<file path="config.mk">
export PLATFORM = ihp-sg13g2
export DESIGN_NAME = regfile_wb_arbiter
export DESIGN_NICKNAME = d
export VERILOG_FILES = /design/src/rtl/rf_pkg.sv /design/src/rtl/wb_fifo.sv /design/src/rtl/regfile_wb_arbiter.sv
export SDC_FILE = /design/constraint.sdc
export NUM_CORES = 1
export LEC_CHECK = 0
export BUFFER_PORTS_ARGS = -buffer_cell sg13g2_buf_2
export CAP_MARGIN = 20
export CORE_ASPECT_RATIO = 1.2
export CORE_MARGIN = 30
export CORE_UTILIZATION = 35
export DETAILED_ROUTE_END_ITERATION = 10
export GPL_ROUTABILITY_DRIVEN = 0
export MAX_ROUTING_LAYER = Metal4
export PLACE_DENSITY_LB_ADDON = 0.25
export SLEW_MARGIN = 20
export SYNTH_ARGS = -nofsm -noshare
export SYNTH_HDL_FRONTEND = slang
export SYNTH_SLANG_ARGS = --single-unit
</file>
<file path="constraint.sdc">
create_clock -name clk -period 1.5 [get_ports clk]
set_clock_uncertainty 0.15 [all_clocks]
set_input_delay 0.15 -clock clk [delete_from_list [all_inputs] [get_ports clk]]
set_output_delay 0.15 -clock clk [all_outputs]
set_load 0.01 [all_outputs]
</file>
<file path="src/rtl/rf_pkg.sv">
// rf_pkg: shared register-file widths and the writeback request type.
package rf_pkg;
  localparam int XLEN = 32;
  localparam int AWIDTH = 5;
  localparam int NREGS = 32;
  localparam int LQ_DEPTH = 2;
  typedef struct packed {
    logic [AWIDTH-1:0] wa;
    logic [XLEN-1:0]   wd;
  } wb_req_t;
endpackage

</file>
<file path="src/rtl/wb_fifo.sv">
// wb_fifo: small synchronous FIFO holding long-op writeback results.
module wb_fifo
  import rf_pkg::*;
#(
  parameter int DEPTH = LQ_DEPTH,
  localparam int PW = $clog2(DEPTH),
  localparam int CW = $clog2(DEPTH + 1)
) (
  input  logic          clk,
  input  logic          rst_n,
  input  logic          push,
  input  logic          pop,
  input  wb_req_t       din,
  output wb_req_t       dout,
  output logic [CW-1:0] count,
  output logic          full,
  output logic          empty
);
  wb_req_t mem [DEPTH];
  logic [PW-1:0] wr_ptr, rd_ptr;
  logic do_push, do_pop;
  assign do_push = push & !full;
  assign do_pop = pop & !empty;
  assign full = count == CW'(DEPTH);
  assign empty = count == '0;
  assign dout = mem[rd_ptr];
  always_ff @(posedge clk)
    if (do_push) mem[wr_ptr] <= din;
  // Pointers wrap naturally because DEPTH is a power of two.
  always_ff @(posedge clk or negedge rst_n)
    if (!rst_n) begin
      wr_ptr <= '0;
      rd_ptr <= '0;
      count <= '0;
    end else begin
      if (do_push) wr_ptr <= wr_ptr + PW'(1);
      if (do_pop) rd_ptr <= rd_ptr + PW'(1);
      count <= count + CW'(do_push) - CW'(do_pop);
    end
endmodule

</file>
<file path="src/rtl/regfile_wb_arbiter.sv">
// regfile_wb_arbiter: sole writer of the register file, merging ALU and long-op results
// and tracking registers still awaiting a long-op write.
module regfile_wb_arbiter
  import rf_pkg::*;
(
  input  logic              clk,
  input  logic              rst_n,
  input  logic              stall,
  input  logic              alu_we,
  input  logic [AWIDTH-1:0] alu_wa,
  input  logic [XLEN-1:0]   alu_wd,
  input  logic              lop_issue,
  input  logic [AWIDTH-1:0] lop_rd,
  input  logic              lop_valid,
  output logic              lop_ready,
  input  logic [AWIDTH-1:0] lop_wa,
  input  logic [XLEN-1:0]   lop_wd,
  input  logic [AWIDTH-1:0] rs1,
  input  logic [AWIDTH-1:0] rs2,
  input  logic [AWIDTH-1:0] rd,
  output logic              busy_rs1,
  output logic              busy_rs2,
  output logic              busy_rd,
  output logic              rf_we,
  output logic [AWIDTH-1:0] rf_wa,
  output logic [XLEN-1:0]   rf_wd
);
  localparam int CW = $clog2(LQ_DEPTH + 1);
  wb_req_t head;
  logic [CW-1:0] count;
  logic full, empty, alu_go, fifo_go, push, issue;
  logic [NREGS-1:0] pending, pending_nxt;
  // Gating by rst_n keeps every output quiet while reset is held.
  assign alu_go = rst_n & !stall & alu_we & (|alu_wa);
  assign fifo_go = rst_n & !stall & !alu_go & !empty;
  assign lop_ready = rst_n & (count < CW'(LQ_DEPTH));
  assign push = lop_valid & lop_ready & !full & (|lop_wa);
  assign issue = !stall & lop_issue & (|lop_rd);
  wb_fifo #(.DEPTH(LQ_DEPTH)) u_fifo (
    .clk   (clk),
    .rst_n (rst_n),
    .push  (push),
    .pop   (fifo_go),
    .din   ({lop_wa, lop_wd}),
    .dout  (head),
    .count (count),
    .full  (full),
    .empty (empty)
  );
  always_comb begin
    rf_we = alu_go | fifo_go;
    rf_wa = alu_go ? alu_wa : fifo_go ? head.wa : '0;
    rf_wd = alu_go ? alu_wd : fifo_go ? head.wd : '0;
  end
  // Set is applied after clear so a same-cycle issue keeps the register pending.
  always_comb begin
    pending_nxt = pending;
    if (fifo_go) pending_nxt[head.wa] = 1'b0;
    if (issue) pending_nxt[lop_rd] = 1'b1;
    pending_nxt[0] = 1'b0;
  end
  always_ff @(posedge clk or negedge rst_n)
    if (!rst_n) pending <= '0;
    else pending <= pending_nxt;
  assign busy_rs1 = pending[rs1];
  assign busy_rs2 = pending[rs2];
  assign busy_rd = pending[rd];
endmodule
</file>
# Yosys cells after proc, flatten, opt, wreduce, memory -nomap -nowiden
# Memory sizes are Yosys's and may differ from the RTL's.
# Index checks and enable logic that the tools add are counted.
# totals
mem_count,1
word_cells,63
reg_bits,35
output_inout_bits,42
ram_bits,74
# memory_table
name,words,word_bits,read_ports,rd_ports_with_merged_regs,write_ports,line_no,source
u_fifo.mem,2,37,1,0,1,wb_fifo.sv:19,wb_req_t mem [DEPTH];
# classes
n_mux,18
n_lt_le_gt_ge,8
n_reduce_logical,10
addsub,4
n_bitwise,17
eq_ne,1
# ops
operator,count
two-way mux 32 bit,4
bitwise AND 32 bit,1
NOT 32 bit,1
OR 32 bit,1
< comparator 5 x 6 -> 1 bit (second input constant),5
binary-select mux 1 bit (select 5 bit),3
OR reduction 5 bit,3
bitwise AND 1 bit,13
demux 1 bit (select 5 bit),2
>= comparator 5 x 1 -> 1 bit (second input constant),2
two-way mux 5 bit,2
two-way mux 1 bit,7
zero test 1 bit,4
adder 1 bit (second input constant),2
adder 2 x 1 -> 2 bit,1
== test 2 bit (second input constant),1
logical AND 1 bit,2
zero test 2 bit,1
< comparator 2 bit (second input constant),1
subtractor 2 x 1 -> 2 bit,1
OR 1 bit,1

# Depth between registers and ports, before layout
# Gate-level depths: netlist (run 1).
# logic_depth
depth_word,10
mapped_depth,8

# Hierarchy
# From an unflattened synthesis (run 1), not the netlist that was laid out.
# unflattened
cells_unflattened,598
area_unflattened_um2,11213.4
# modules_own_cells
mod,cells_each,n_inst,seq_area_each_um2,area_per_inst_um2
wb_fifo,222,1,3821.1,6250.6
regfile_wb_arbiter,376,1,1518.7,4962.8

# Worst setup path after synthesis (run 1)
# OpenSTA, ideal clock, no wires.
# synth_timing
kind,register to register
from,register u_fifo.count[1]
to,memory u_fifo.mem[0][34] (netlist name)
path_buffers,3
setup_ns,0.122
arrival_time_ns,0.942
synth_period_minus_slack_ns,1.214
stages_incl_launch_ff,8
slack_ns,0.286
cell_sequence,dfrbpq_1 nor2b_2 and3_1 buf_8 nor2b_2 buf_16 buf_16 mux2_1
# synth_between
elab_chain_cells,8
elab_cells_between_ends,10
cone_classes,1 x order compare; 1 x eq/ne; 2 x mux; 5 x bitwise; 1 x reduce/logical
# synth_rtl
element,line_no,source
"start, declared",wb_fifo.sv:15,"output logic [CW-1:0] count,"
"start signal, assigned",wb_fifo.sv:38,count <= count + CW'(do_push) - CW'(do_pop);
< comparator 2 bit,regfile_wb_arbiter.sv:36,assign lop_ready = rst_n & (count < CW'(LQ_DEPTH));
bitwise AND 1 bit,regfile_wb_arbiter.sv:36,
via lop_ready,regfile_wb_arbiter.sv:15,"output logic lop_ready,"
bitwise AND 1 bit (3 in series),regfile_wb_arbiter.sv:37,assign push = lop_valid & lop_ready & !full & (|lop_wa);
bitwise AND 1 bit,wb_fifo.sv:22,assign do_push = push & !full;
two-way mux 1 bit,wb_fifo.sv:28,if (do_push) mem[wr_ptr] <= din;
two-way mux 1 bit (implied by the code),wb_fifo.sv:28,
"end, declared",wb_fifo.sv:19,
# The timed path passes the listed nets, and every way through them passes these cells.

# Worst setup path in the final report (run 1)
# layout_timing
from,input lop_wa[3]
to,memory u_fifo.mem[1][10] (netlist name)
# layout_between
elab_chain_cells,5
# layout_rtl
element,line_no,source
"start, declared",regfile_wb_arbiter.sv:16,"input logic [AWIDTH-1:0] lop_wa,"
OR reduction 5 bit,regfile_wb_arbiter.sv:37,
bitwise AND 1 bit,regfile_wb_arbiter.sv:37,
bitwise AND 1 bit,wb_fifo.sv:22,
two-way mux 1 bit,wb_fifo.sv:28,
two-way mux 1 bit (implied by the code),wb_fifo.sv:28,
# Every way passes these cells.

==> results.md, run 1 <==
- Status: finished, violations left
- Failing checks: fanout limit
- Worst VDD drop: 0.0130 V
- Non-filler cells in the finished layout: 865
- CP max stage cell: dlygate4sd3_1
- Finished Core Util: 46.3%
- Worst path max stage delay: 360 ps
- Hold WC Path Type: input pin to flip-flop
- Cells after DPL: 800
- FF+latch count, synth: 109
- RR Startpoint: u_fifo.rd_ptr
- CTS root buffer: buf_8
- Max-slew violations: 0
- Maximum root-to-sink buffer count: 2
- Crit path DAT: 1460 ps
- Relative slew slack: 86.9%
- Die Height: 256 um
- Share of cells above drive strength 1: 27.1%
- Post-Syn Area per Cell: 19.5 um^2
- Clock sink total: 109
- Final wirelength: 26700 um
- Tap Count: 0
- TritonCTS clock tree: done
- Top cells by count, synth: dfrbpq_1, o21ai_1, mux2_1
- Initial antenna violation count: 0
- Cells after Synth: 575
- First-pass GRT wire length: 39900 um
- CTS HTree Levels: 4
- Worst path depth: 8
- CP max FO: 8
- MaxCap Viol Count: 0
- Period utilisation layout: 95.7%
- Top Family by Delay on Critical Path: buffers and inverters
- Share of the synthesized area in the top cell type: 47.6%
- WHS Path Cells: 4
- RSZ-0062 raised after global routing: true
- Initial Utilization: 35.7%
- Most common cell in the netlist: dfrbpq_1
- Io pins: 142
- Synth Flop Type: dfrbpq_1
- Core area: 31400 um^2
- Final min period: 1440 ps
- Via/cell ratio: 5.97
- Area Overhead vs Synth: 29.4%
- Pleak: 1160 nW
- Final Setup Violations: 0
- Final hold violations: 0
- Die area: 57200 um^2
- Largest net degree at the start of global routing: 17
- Crit start category: input pin
- Reg2Reg Depth: 7
- DP Worst Slack: 71.2 ps
- Fmax: 0.697 GHz
- Vias post-DR: 5166
- Row count: 51
- Unique masters post-synth: 37
- Metal3 WL: 12100 um
- Slew @ Worst Pin: 329 ps
- Insertion delay to the later sink of the worst-skew pair: 300 ps
- Drt first pass iters: 4
- Ant diodes: 0
- Mapped Area: 11200 um^2
- Layout net count: 964
- Fillers: 1816
- Clock slew seen by the registers of the worst setup and hold paths: 30 ps
- Worst min-delay path startpoint: lop_issue
- Yosys top cell by area: dfrbpq_1
- Syn. warnings: 1
- Remaining antenna violation count: 0
- Max-fanout violation count: 1
- Worst setup EP type: flip-flop
- DRC: 0
- WL per Instance: 30.9 um
- Critical Path Most Common Cell: buf_2
- Vias in the first global route: 5472
- CTS Buf Count: 17
- DP HPWL: 21700 um
- Wl on Metal2: 14000 um
- Final hold slack: 62.7 ps
- Seq/Total Area, Yosys: 47.6%
- Worst Setup Slack, final: 64.4 ps
- WL Metal4: 602 um
- Buf+Inv Stages, Crit Path: 3
- PwrDens: 815 nW/um^2
- Total GRT Usage: 8.48%
- Crit. Startpoint: lop_wa[3]
- WS Path Type: input pin to flip-flop
- Violation count after the first detailed-route iteration: 225
- Port bufs: 141
- CP Cell Sequence: dlygate4sd3_1, buf_2, nor4_2, nand2b_2, and3_1, nand2_2, buf_2, mux2_1
- R2R setup slack: 110 ps
- Most area-consuming cells after synthesis: dfrbpq_1, mux2_1, o21ai_1, mux4_1, nor2b_1
- Worst EP required: 1530 ps
- Die W: 223 um
- Total grt overflow: 0
registers in the layout, summed over array words and instances (netlist names):
signal         cells
u_fifo.mem        74
pending           31
u_fifo.count       2
u_fifo.rd_ptr      1
u_fifo.wr_ptr      1
metal layers:
metal   up-vias  GRT usage (%)  part of all wire, %
Metal2     2386           15.2                   52
Metal5        -              -                    0
Metal4        0              0                  2.3
Metal3      112           9.85                   45
Metal1     2668              -                    -
worst register-to-register path, delay by kind of cell (launching register included):
kind                   cells  stage delay (ps)
buffers and inverters      3              400
AO/OA/AOI/OAI              3              370
flip-flops                 1              200
AND/OR/NAND/NOR            1              130
kinds of logic (layout without fill, tap and decap cells):
family          Yosys count  in the layout  share of synthesized area (%)
compound gates          150            150                           12.6
xor+xnor                  3              3                          0.388
buf+inv                  60            277                           6.63
flops                   109            109                           47.6
mux                     107            107                           21.0
other cells               1             74                         0.0647
simple gates            145            145                           11.7
where the power goes:
part | total (W) | switching [W] | internal [W]
clock network | 0.00243 | 0.000829 | 0.00160
registers | 0.00627 | 0.000548 | 0.00573
logic | 0.00312 | 0.00137 | 0.00175
worst paths after layout:
check                                     to
max                        u_fifo.mem[1][10]
min reg2reg                  u_fifo.count[1]
min                              pending[30]
min in group asynchronous    u_fifo.count[1]
max reg2reg                      pending[13]
max in group asynchronous         pending[9]
final cells by class:
type | instances | area, um^2 | area share [%]
clock buffer | 17 | 749 | 5.16
tie | 74 | 537 | 3.70
multi-input combinational | 405 | 5160 | 35.6
inverter | 11 | 59.9 | 0.413
timing repair buffer | 246 | 2620 | 18.1
sequential | 109 | 5370 | 37.0
clock inverter | 3 | 16.3 | 0.113
what timing repair did:
item | CTS | global route
resized for setup | 11 | 38
pin swaps | 0 | 11
setup endpoints to repair | 32 | 46
endpoints found under the hold margin | 91 | 0
hold buffers | 41 | 0
setup buffers | 1 | 3
per-stage QoR:
| step | total power (W) | area (um^2) | TNS, ps |
|---|---|---|---|
| 2_1_floorplan | 0.00831 | 11700 | 0 |
| 3_3_place_gp | 0.00908 | 12900 | 0 |
| 3_5_place_dp | 0.00919 | 12900 | 0 |
| 4_1_cts | 0.0118 | 14400 | 0 |
| 5_1_grt | 0.0123 | 14500 | -57.7 |
| 6_report | 0.0118 | 14500 | 0 |
cell usage in the layout, fill, tap and decap left out, types with 2 or more instances in the layout:
cell type / synthesis / routed
a21oi_1: 36 / 34
buf_16: 4 / 16
nand2_2: 1 / 2
o21ai_1: 99 / 99
buf_1: 20 / 31
nand2b_1: 9 / 9
a22oi_1: 7 / 7
nor3_2: 1 / 2
buf_8: 6 / 9
nor3_1: 5 / 4
buf_2: 11 / 160
nand3b_1: 5 / 5
nand2_1: 42 / 41
tiehi: 1 / 74
inv_1: 11 / 14
buf_4: 8 / 6
nor2_2: 2 / 2
nor2b_1: 44 / 42
a21oi_2: 0 / 2
a21o_1: 3 / 3
mux2_2: 8 / 11
nand3_1: 9 / 9
dfrbpq_1: 109 / 94
a221oi_1: 5 / 5
nor2b_2: 4 / 6
dfrbpq_2: 0 / 15
nor2_1: 8 / 8
xor2_1: 2 / 2
nand4_1: 8 / 8
dlygate4sd3_1: 0 / 41
mux2_1: 79 / 76
mux4_1: 20 / 20
No activity file was read; power rests on OpenSTA's default activity.
==> run 2: changes to the inputs <==
ABC_AREA = 1   (was unset)
==> run 2 against run 1 <==
Compared with the run above: combinational power grew 12%; fmax shrank 2.1%; the run still ends with fanout limit unresolved; largest cell class is now multi-input gates; core utilization grew 1.1 points.
==> results.md, run 2 <==
- Compound-gate portion of the synthesized area: 14.8%
- MaxCap Viol Count: 0
- Status: finished, violations left
- Total GRT Usage: 9.38%
- Period utilisation layout: 97.8%
- Die W: 229 um
- Final hold violations: 0
- WL per Instance: 24.7 um
- FF+latch count, synth: 109
- Die area: 60100 um^2
- DP HPWL: 25000 um
- Remaining antenna violation count: 0
- Worst path max stage delay: 200 ps
- Buf+Inv Stages, Crit Path: 4
- Slew @ Worst Pin: 362 ps
- Pleak: 1190 nW
- Worst EP required: 1200 ps
- Most common cell in the netlist: nand2_1
- DP Worst Slack: -27.8 ps
- WS Path Type: flip-flop to output pin
- Drt first pass iters: 5
- Metal3 WL: 13200 um
- Commonest non-fill, non-tap cell in the layout: nand2_1
- Most area-consuming cells after synthesis: dfrbpq_1, nand2_1, o21ai_1, nand3_1, a21oi_1
- Final min period: 1470 ps
- Io pins: 142
- Initial Utilization: 35.5%
- Cells after Synth: 915
- Yosys top cell by area: dfrbpq_1
- Vias post-DR: 6894
- Commonest non-fill, non-tap cells in the layout: nand2_1, buf_2, o21ai_1, nand3_1, dfrbpq_1
- Post-synthesis simple-gate area fraction: 30.9%
- Crit path DAT: 1170 ps
- Largest net degree at the start of global routing: 17
- Total Power: 0.0124 W
- Clock slew seen by the registers of the worst setup and hold paths: 30 ps
- Share of the synthesized area in the top cell type: 44.6%
- Top Family by Delay on Critical Path: buffers and inverters
- DRC: 0
- Wl on Metal2: 16600 um
- WHS Path Cells: 4
- PwrDens: 773 nW/um^2
- Clock sink total: 109
- WL Metal4: 1350 um
- TritonCTS clock tree: done
- Core area: 33800 um^2
- Area Overhead vs Synth: 33.4%
- First-pass GRT wire length: 46300 um
- Total grt overflow: 0
- Top cells by count, synth: nand2_1, o21ai_1, dfrbpq_1
- Unique masters post-synth: 27
- CTS Buf Count: 17
- Reg2Reg Depth: 14
- Row count: 53
- Post-Syn Area per Cell: 13.1 um^2
- Max-slew violations: 0
- Initial antenna violation count: 0
- Worst path depth: 7
- Die Height: 263 um
- Critical Path Most Common Cell: buf_4
- Relative slew slack: 85.6%
- Hold WC Path Type: input pin to flip-flop
- Max reg flops: 74
- Ant diodes: 0
- Worst Setup Slack, final: 33.2 ps
- Insertion delay to the later sink of the worst-skew pair: 300 ps
- Syn. warnings: 1
- CTS root buffer: buf_8
- Via/cell ratio: 5.47
- Multiplexer share of the synthesized area: 0%
- CP Cell Sequence: buf_4, buf_4, buf_4, nor2b_1, a21oi_1, o21ai_1, buf_2
- Maximum root-to-sink buffer count: 2
- Xor/xnor share of the synthesized area: 0.242%
- Worst setup EP type: output pin
- Violation count after the first detailed-route iteration: 329
- Biggest regs: u_fifo.mem x74, pending x31, u_fifo.count x2
- Failing checks: fanout limit
- CTS HTree Levels: 4
- Layout net count: 1360
- RSZ-0062 raised after global routing: true
- Worst VDD drop: 0.0116 V
- Max-fanout violation count: 1
- Crit start category: flip-flop
- Share of cells above drive strength 1: 20.2%
- Tap Count: 0
- Final wirelength: 31100 um
- Port bufs: 141
- CP max stage cell: dfrbpq_2
- Fmax: 0.682 GHz
- Largest family of logic cells by synthesized area: simple AND/OR/NAND/NOR gates
- Reg with most FFs: u_fifo.mem
- Seq/Total Area, Yosys: 44.6%
- Final setup TNS: 0 ps
- CP max FO: 8
- Synth Flop Type: dfrbpq_1
- Final Setup Violations: 0
- Mapped Area: 12000 um^2
- Vias in the first global route: 6883
-- run 2: power breakdown --
part | switching, W | internal, W | total [W]
clock | 0.000856 | 0.00160 | 0.00246
sequential | 0.000627 | 0.00578 | 0.00641
combinational | 0.00191 | 0.00158 | 0.00348
total | 0.00339 | 0.00896 | 0.0124
-- run 2: timing repair --
action	CTS	global route
pin swaps	2	5
setup endpoints to repair	37	75
resized for setup	21	66
hold endpoints to repair	88	0
hold buffers	46	0
setup buffers	6	13
-- run 2: area by class of cell --
type                       instances  area [um^2]
fill                            2114        17800
multi-input combinational        655         5600
sequential                       109         5370
timing repair buffer             309         3180
clock buffer                      17          749
tie                               74          537
inverter                          94          524
clock inverter                     3         16.3
-- run 2: path summary, 6_finish.rpt --
path	startpoint	end	slack, ps
setup reg to reg	u_fifo.count[0]	u_fifo.count[0]	70
max in group asynchronous	rst_n	pending[25]	520
setup / recovery	u_fifo.rd_ptr	rf_wd[14]	30
hold reg to reg	u_fifo.mem[0][18]	u_fifo.mem[0][18]	130
hold / removal	lop_valid	u_fifo.wr_ptr	20
min in group asynchronous	rst_n	pending[7]	120
-- run 2: through the flow --
| stage | cell area (um^2) | hold WS, ps | util [%] | instances |
|---|---|---|---|---|
| after floorplan | 12500 | 97.0 | - | 988 |
| after global placement | 14000 | 127 | 41.5 | 1177 |
| after detailed placement | 14000 | 129 | 41.5 | 1177 |
| after CTS | 15600 | 18.7 | 46.3 | 1249 |
| after global routing | 16000 | 24.1 | 47.3 | 1261 |
| final | 16000 | 21.0 | 47.3 | 1261 |
-- run 2: worst reg2reg max path, stage by stage, from the launching register on --
cell and delay [ps]:
dfrbpq_2 190, buf_1 70, buf_1 70, buf_1 60
buf_1 60, buf_1 60, buf_1 60, buf_1 60
buf_1 60, buf_1 60, buf_1 60, buf_1 80
nand3_1 100, nand3_1 70, nor2b_1 90
-- run 2: cells by family after synthesis --
kind of cell | count (synthesis)
compound gates | 194
buf+inv | 150
other cells | 1
flops | 109
xor+xnor | 2
simple gates | 459
-- run 2: metal layers --
metal	part of all wire (%)	global-route usage, %
Metal4	4.3	0.326
Metal5	0	-
Metal3	42	10.3
Metal2	53	17.3
==> run 3: changes to the inputs <==
clock period = 1.2 ns   (was 1.5 ns; I/O delays follow)
==> run 3 against run 2 <==
Compared with the run above: the flow finishes with violations (fanout limit, setup timing); cell area rose by 6.6%; highest routed layer unchanged; register-to-register slack lost 220 ps; die area is the same; critical path depth increased by 2.
==> results.md, run 3 (synthesis gave the netlist of run 2 again) <==
- Status: finished, violations left
- Failing checks: fanout limit, setup timing
- Io pins: 142
- Cells after DPL: 1217
- Largest net degree at the start of global routing: 17
- Layout net count: 1413
- Worst path max stage delay: 180 ps
- Finished Core Util: 50.5%
- Drt first pass iters: 5
- Switching power: 0.00444 W
- CTS HTree Levels: 4
- Maximum root-to-sink buffer count: 2
- Crit start category: flip-flop
- Worst setup EP type: output pin
- Period utilisation layout: 123%
- WHS Path Cells: 5
- Port bufs: 141
- Via/cell ratio: 5.47
- Non-filler cells in the finished layout: 1314
- Final min period: 1470 ps
- Fmax: 0.679 GHz
- R2R setup slack: -150 ps
- First-pass GRT wire length: 48300 um
- Clock sink total: 109
- Die Height: 263 um
- CP max stage cell: dfrbpq_1
- Reg with most FFs: u_fifo.mem
- Fillers: 2023
- Violation count after the first detailed-route iteration: 339
- Pleak: 1160 nW
- Tap Count: 0
- Total GRT Usage: 9.77%
- PwrDens: 948 nW/um^2
- Insertion delay to the later sink of the worst-skew pair: 310 ps
- Worst VDD drop: 0.0285 V
- CP Cell Sequence: buf_1, nand2b_1, nand3_1, buf_1, buf_1, nor2b_2, buf_8, a21o_1, buf_2
- Reg2reg end: pending[18]
- DRC: 0
- Worst Hold Endpoint: pending[23]
- Remaining antenna violation count: 0
- Final wirelength: 31700 um
- Worst min-delay path startpoint: lop_rd[3]
- Max-slew violations: 0
- Relative slew slack: 90.7%
- CTS Buf Count: 17
- Slew @ Worst Pin: 234 ps
- Vias post-DR: 7188
- Row count: 53
- Commonest non-fill, non-tap cell in the layout: nand2_1
- Area Overhead vs Synth: 42.2%
- Clock slew seen by the registers of the worst setup and hold paths: 30 ps
- Reg2Reg Depth: 11
- Vias in the first global route: 7114
- Initial antenna violation count: 0
- Die W: 229 um
- TritonCTS clock tree: done
- Core area: 33800 um^2
- DP HPWL: 25200 um
- Critical Path Most Common Cell: buf_1
- Crit path DAT: 1200 ps
- WS Path Type: flip-flop to output pin
- Biggest regs: u_fifo.mem x74, pending x31, u_fifo.count x2
- Final Setup Violations: 145
- Final hold violations: 0
- Worst EP required: 930 ps
- Internal power: 0.0117 W
- Commonest non-fill, non-tap cells in the layout: nand2_1, buf_2, o21ai_1, nand3_1, dfrbpq_1
- Clock power share: 19.0%
- Sequential power share: 49.7%
- Share of cells above drive strength 1: 24.4%
- Initial Utilization: 35.5%
- Die area: 60100 um^2
- Hold WC Path Type: input pin to flip-flop
- RR Startpoint: u_fifo.rd_ptr
- RSZ-0062 raised after global routing: true
- Max-fanout violation count: 1
- Comb power frac: 31.3%
- CP max FO: 4
- Switching share of total power: 27.5%
- Ant diodes: 0
- Total grt overflow: 0
- Max reg flops: 74
- WL per Instance: 24.1 um
- MaxCap Viol Count: 0
- Worst Setup Slack, final: -272 ps
- CTS root buffer: buf_8
-- run 3: changes by cell type in the layout (fill, tap and decap cells not counted), sizes merged --
cell	before	now
buf	280	329
dlygate4sd3	46	50
-- run 3: layer usage --
metal / share of wire, % / GRT usage, % / routed length (um)
Metal2: 54 / 18.3 / 17100
Metal3: 42 / 10.6 / 13200
Metal4: 4.5 / 0.138 / 1440
Metal5: 0 / - / 0
-- run 3: worst max-delay path by stage --
stage,startpoint,end,slack [ps],cells after the start
after global placement,rst_n,rf_wd[29],-210,10
after global routing,u_fifo.count[1],rf_wd[18],-370,8
final,u_fifo.count[1],rf_wa[0],-270,9
after detailed placement,rst_n,rf_wd[30],-230,10
after CTS,u_fifo.count[1],rf_wd[10],-260,8
after floorplan,alu_wa[3],pending[14],60,12
-- run 3: layout make-up --
class	count	area, um^2	area share, %
clock buffers	17	749	4.40
clock inverters	3	16.3	0.0959
inverters	94	541	3.17
multi-input cells	655	5670	33.3
flip-flops and latches	109	5380	31.6
tie cells	74	537	3.15
repair buffers	362	4150	24.3
-- run 3: repair_timing --
action,4_1_cts,5_1_grt
pin swaps,41,22
endpoints found under the setup margin,72,147
setup buffers,28,6
hold buffers,50,0
resized for setup,86,27
gates cloned,0,0
endpoints found under the hold margin,80,0
-- run 3: per-stage QoR --
step                      cell area (um^2)  setup WS (ps)  hold WS, ps  TNS [ps]  power, W
after detailed placement             14700           -231          129    -17110    0.0122
after global routing                 17000           -372         13.1    -29200    0.0170
final                                17000           -272         23.6    -16540    0.0162
after floorplan                      12500           59.5         67.0         0    0.0104
after global placement               14700           -214          125    -14690    0.0121
after CTS                            16900           -265         9.09    -12640    0.0160
-- run 3: critical path: cells and delay by family (launching register included) --
family                 cells  cell delay (ps)
buffers and inverters      5              420
flip-flops                 1              180
AND/OR/NAND/NOR            3              240
AO/OA/AOI/OAI              1               60
-- run 3: power by group through the flow --
stage	logic, W	clock network (W)	registers, W
final	0.00505	0.00307	0.00803
after floorplan	0.00274	0	0.00765
after global routing	0.00561	0.00326	0.00818
after CTS	0.00490	0.00313	0.00802
after detailed placement	0.00418	0	0.00800
after global placement	0.00413	0	0.00799
